`src/rtl/neuron_2input_backprop_pkg.sv`:
```
// neuron_2input_backprop_pkg: shared width, latency and FSM state encoding
package neuron_2input_backprop_pkg;
    localparam int W = 32;
    localparam int LAT = 9;
    typedef enum logic [3:0] {IDLE, S0, S1, S2, S3, S4, S5, S6, UPD, DONE} state_t;
endpackage

```
`src/rtl/neuron_2input_backprop_mul_32s_trunc.sv`:
```
// mul_32s_trunc: combinational signed multiply keeping the low word of the product
module mul_32s_trunc
    import neuron_2input_backprop_pkg::*;
(
    input  logic signed [W-1:0] a,
    input  logic signed [W-1:0] b,
    output logic signed [W-1:0] p
);
    assign p = a * b;
endmodule

```
`src/rtl/neuron_2input_backprop.sv`:
```
// neuron_2input_backprop: sequential ReLU neuron backward pass with SGD update over one shared multiplier
module neuron_2input_backprop
    import neuron_2input_backprop_pkg::*;
(
    input  logic                clk,
    input  logic                rst,
    input  logic                start,
    input  logic signed [W-1:0] x1,
    input  logic signed [W-1:0] x2,
    input  logic signed [W-1:0] w1,
    input  logic signed [W-1:0] w2,
    input  logic signed [W-1:0] b,
    input  logic signed [W-1:0] grad_out,
    input  logic        [4:0]   lr_shift,
    output logic                busy,
    output logic                done,
    output logic signed [W-1:0] w1_new,
    output logic signed [W-1:0] w2_new,
    output logic signed [W-1:0] b_new,
    output logic signed [W-1:0] grad_x1,
    output logic signed [W-1:0] grad_x2
);
    state_t state;
    logic signed [W-1:0] rx1, rx2, rw1, rw2, rb, rg, z, zb, delta, dw1, dw2, gx1, gx2, ma, mb, p;
    logic [4:0] lr;
    always_comb begin
        ma = (state == S0) ? rw1 : (state == S1) ? rw2 : delta;
        mb = (state == S0 || state == S3) ? rx1 :
             (state == S1 || state == S4) ? rx2 :
             (state == S5) ? rw1 : rw2;
        zb = z + rb;
    end
    mul_32s_trunc u_mul (.a(ma), .b(mb), .p(p));
    // gradients are staged internally so the visible outputs only change on entry to DONE
    always_ff @(posedge clk) begin
        if (rst) begin
            state <= IDLE;
            busy <= 1'b0;
            done <= 1'b0;
            w1_new <= '0;
            w2_new <= '0;
            b_new <= '0;
            grad_x1 <= '0;
            grad_x2 <= '0;
        end else begin
            done <= state == UPD;
            busy <= (state == IDLE) ? start : state != DONE;
            case (state)
                IDLE: if (start) begin
                    rx1 <= x1;
                    rx2 <= x2;
                    rw1 <= w1;
                    rw2 <= w2;
                    rb <= b;
                    rg <= grad_out;
                    lr <= lr_shift;
                    state <= S0;
                end
                S0: begin z <= p; state <= S1; end
                S1: begin z <= z + p; state <= S2; end
                S2: begin delta <= (zb > 0) ? rg : '0; state <= S3; end
                S3: begin dw1 <= p; state <= S4; end
                S4: begin dw2 <= p; state <= S5; end
                S5: begin gx1 <= p; state <= S6; end
                S6: begin gx2 <= p; state <= UPD; end
                UPD: begin
                    w1_new <= rw1 - (dw1 >>> lr);
                    w2_new <= rw2 - (dw2 >>> lr);
                    b_new <= rb - (delta >>> lr);
                    grad_x1 <= gx1;
                    grad_x2 <= gx2;
                    state <= DONE;
                end
                default: state <= IDLE;
            endcase
        end
    end
endmodule

```
`config.mk`:
```
export PLATFORM = asap7
export DESIGN_NAME = neuron_2input_backprop
export DESIGN_NICKNAME = d
export VERILOG_FILES = /design/src/rtl/neuron_2input_backprop_pkg.sv /design/src/rtl/neuron_2input_backprop_mul_32s_trunc.sv /design/src/rtl/neuron_2input_backprop.sv
export SDC_FILE = /design/constraint.sdc
export NUM_CORES = 2
export LEC_CHECK = 0
export BUFFER_PORTS_ARGS = -buffer_cell BUFx2_ASAP7_75t_R
export CAP_MARGIN = 20
export CORE_MARGIN = 1.5
export CORE_UTILIZATION = 35
export CORNER = BC
export CTS_CLUSTER_DIAMETER = 25
export DETAILED_ROUTE_END_ITERATION = 8
export GPL_TIMING_DRIVEN = 0
export PLACE_DENSITY = 0.55
export SYNTH_ARGS = -nofsm -noshare
export SYNTH_HDL_FRONTEND = slang
export SYNTH_SLANG_ARGS = --single-unit
```
`constraint.sdc`:
```
# times in ps, capacitances in fF
create_clock -name clk -period 1180 [get_ports clk]
set_clock_uncertainty 5 [all_clocks]
set_input_delay 0 -clock clk [delete_from_list [all_inputs] [get_ports clk]]
set_output_delay 0 -clock clk [all_outputs]
set_load 1 [all_outputs]
```
==> metrics.txt <==
Post-Syn Instances approximately 7,000; DR WL M3 15,000 um; r2r setup slk 26 ps; fin nets approximately 9,500; status complete, no violations; post-layout util 42.67%; DR vias/cell 7.843; clock latency at the later pin of the worst-skew pair 78 ps; DRT Wirelength around 31,000 um; Cell variety after synth between 50 and 60; Clock Pin Slew Worst Setup and Hold Paths 14 ps; maximum clock frequency 866.9 MHz; first-pass GRT wire length roughly 43,000 um; DRC viols 0; Fin. Hold Viols 0; CTS H-tree depth 2; Synth Net Count approximately 7,600; area delta synth->final 21.19%; starting density of the core 35.21%; grt ovf 0; Max Cap Violations 0; Max Slew Vio Count 0; Tcrit/Tclk final 97.76%; sequential area share after synthesis 20.06%; min-delay worst type input port to flop; routed wl M4 4151 um; post-synthesis cell area a little over 800 sq um; Fin Setup TNS 0 ps; wire length on M2 10,580 um; worst path required time 1241 ps; Buf+Inv Stages, Crit Path 14; Max Used Layer M7; Yosys warnings 1; most common cell in the synthesized netlist INVx1; Primary FF master, synth DFFHQNx1; HP Start start; Tmin final 1154 ps; Clock Tree Buf Depth 3; async set or reset register ratio after synthesis 0%; largest net degree at the start of global routing 26; mean post-synth cell area 0.1153 sq um; critical path endpoint category flop; Synth top cells by count 1,019 x INVx1, 747 x NOR2x1, 669 x AO21x1; Crit path max-delay family buffers and inverters; post-detail-place hpwl roughly 23,000 um; DIE WIDTH 51.01 um; WP data arrival 1215 ps; Pre-Repair DR Iteration Count 8; Routed WL per cell 3.331 um; DIE AREA roughly 2600 sq um; Slew headroom 65.38%; CTS root buf BUFx16f; 1st-iter DRT viols 1,557; Setup crit start kind flop; pre-CTS setup slack -181.7 ps; post-synth top area cell DFFHQNx1; Antenna diodes 0; Crit-path slowest cell DFFHQNx2; share of cells above drive strength 1 49.50%; pin slew with the least headroom to its limit between 100 and 150 ps; share of the synthesized area in the top cell type between 20 and 25%; cts bufs inserted 34; ranking of synthesized cells by area DFFHQNx1 20%, FAx1 10%, NOR2x1 8.1%; antenna-violating nets left 0; Worst R2R Start state[3]$_SDFFE_PP0P_; WS Path Type flop to flop; vias in the first global route about 66,000; # IOs ~360; CP Max Fanout 10; Final setup viols 0; Yosys reg bits 555; Worst Slack Setup Final about 26 ps; CP peak stage delay roughly 55 ps; worst reg2reg path depth 46; Cell Rows 177; TritonCTS clock tree done; Worst Hold Endpoint state[0]$_SDFFE_PP0P_; RePlAce Congestion between 0.7 and 0.8; clk sink count between 500 and 600; WHS Path Cells 7; DIE HEIGHT 51.01 um; placeable core area 2292 sq um; RR Endpoint z[29]$_DFFE_PP_; Total Routing Usage GR 13.89%; via count 73,600; CP most frequent cell BUFx3; port bufs 361
[worst register-to-register path: cells and delay by family (launching register included)]
| kind | cells | stage delay [ps] |
|---|---|---|
| buffers and inverters | 14 | 305 |
| AO/OA/AOI/OAI | 11 | 269 |
| AND/OR/NAND/NOR | 12 | 236 |
| adder cells (fa/ha/maj) | 6 | 195 |
| XOR/XNOR | 3 | 84 |
| flip-flops | 1 | 55 |
[area by class of cell]
class | instances | area [sq um]
clock inverter | 14 | 3.106
tap | 443 | 12.92
buffer | 500 | 37.22
timing repair buffer | 1881 | 137.5
inverter | 1024 | 44.91
clock buffer | 47 | 17.31
sequential | 555 | 161.9
fill | 11190 | 1314
multi-input combinational | 4920 | 563.0
[through the flow]
stage / instances / instance area, sq um / hold WS, ps
final: 9384 / 977.8 / 11.91
after CTS: 9374 / 976.9 / 0.005169
after floorplan: 6999 / 806.8 / -1.420
after detailed placement: 7803 / 846.1 / 10.51
after global routing: 9384 / 977.8 / 6.178
after global placement: 7803 / 846.1 / 10.49
[layer usage]
layer	global-route usage, %	vias to the layer above
M2	29.93	40960
M7	0.07618	-
M3	28.33	6018
M6	0.01173	10
M4	5.306	849
M5	4.048	45
M1	-	25720
[worst max-delay path by stage]
| stage | slack (ps) | to | cells after the start | startpoint |
|---|---|---|---|---|
| 4_1_cts | 1 | z[29]$_DFFE_PP_ | 46 | state[3]$_SDFFE_PP0P_ |
| 6_report | 26 | z[29]$_DFFE_PP_ | 46 | state[3]$_SDFFE_PP0P_ |
| 3_3_place_gp | -178 | z[29]$_DFFE_PP_ | 41 | state[3]$_SDFFE_PP0P_ |
| 3_5_place_dp | -182 | z[29]$_DFFE_PP_ | 41 | state[3]$_SDFFE_PP0P_ |
| 5_1_grt | -0.2 | z[28]$_DFFE_PP_ | 47 | state[0]$_SDFFE_PP0P_ |
| 2_1_floorplan | 67 | z[28]$_DFFE_PP_ | 41 | state[3]$_SDFFE_PP0P_ |
[cells by family after synthesis]
family / synth area share (%)
and+or+nand+nor: 24.02
AOI/OAI and AO/OA: 23.51
buffers and inverters: 10.17
DFF: 20.06
adders and majority gates: 12.35
xor gates and xnor gates: 9.904
[cell usage in the layout, fill, tap and decap left out, types with 150 or more instances in the layout]
cell	synthesis	final
BUFx2	482	2339
DFFHQNx1	555	554
AO21x1	669	668
INVx1	1019	1018
FAx1	407	407
AND2x2	270	270
NOR2x1	747	747
NAND2x1	412	411
OA211x2	422	422
OA21x2	290	290
OR3x1	226	226
OR2x2	257	257
XOR2x2	150	150
XNOR2x2	345	346
[repair_timing]
| item | CTS | global route |
|---|---|---|
| setup buffers | 14 | 10 |
| hold buffers | 1496 | 0 |
| pin swaps | 8 | 6 |
| endpoints found under the hold margin | 213 | 0 |
| endpoints found under the setup margin | 21 | 10 |
| resized for setup | 5 | 5 |
Power is left out: the tool's default activity adds up to more than one toggle a clock period on the data nets, which glitch-free logic cannot reach.
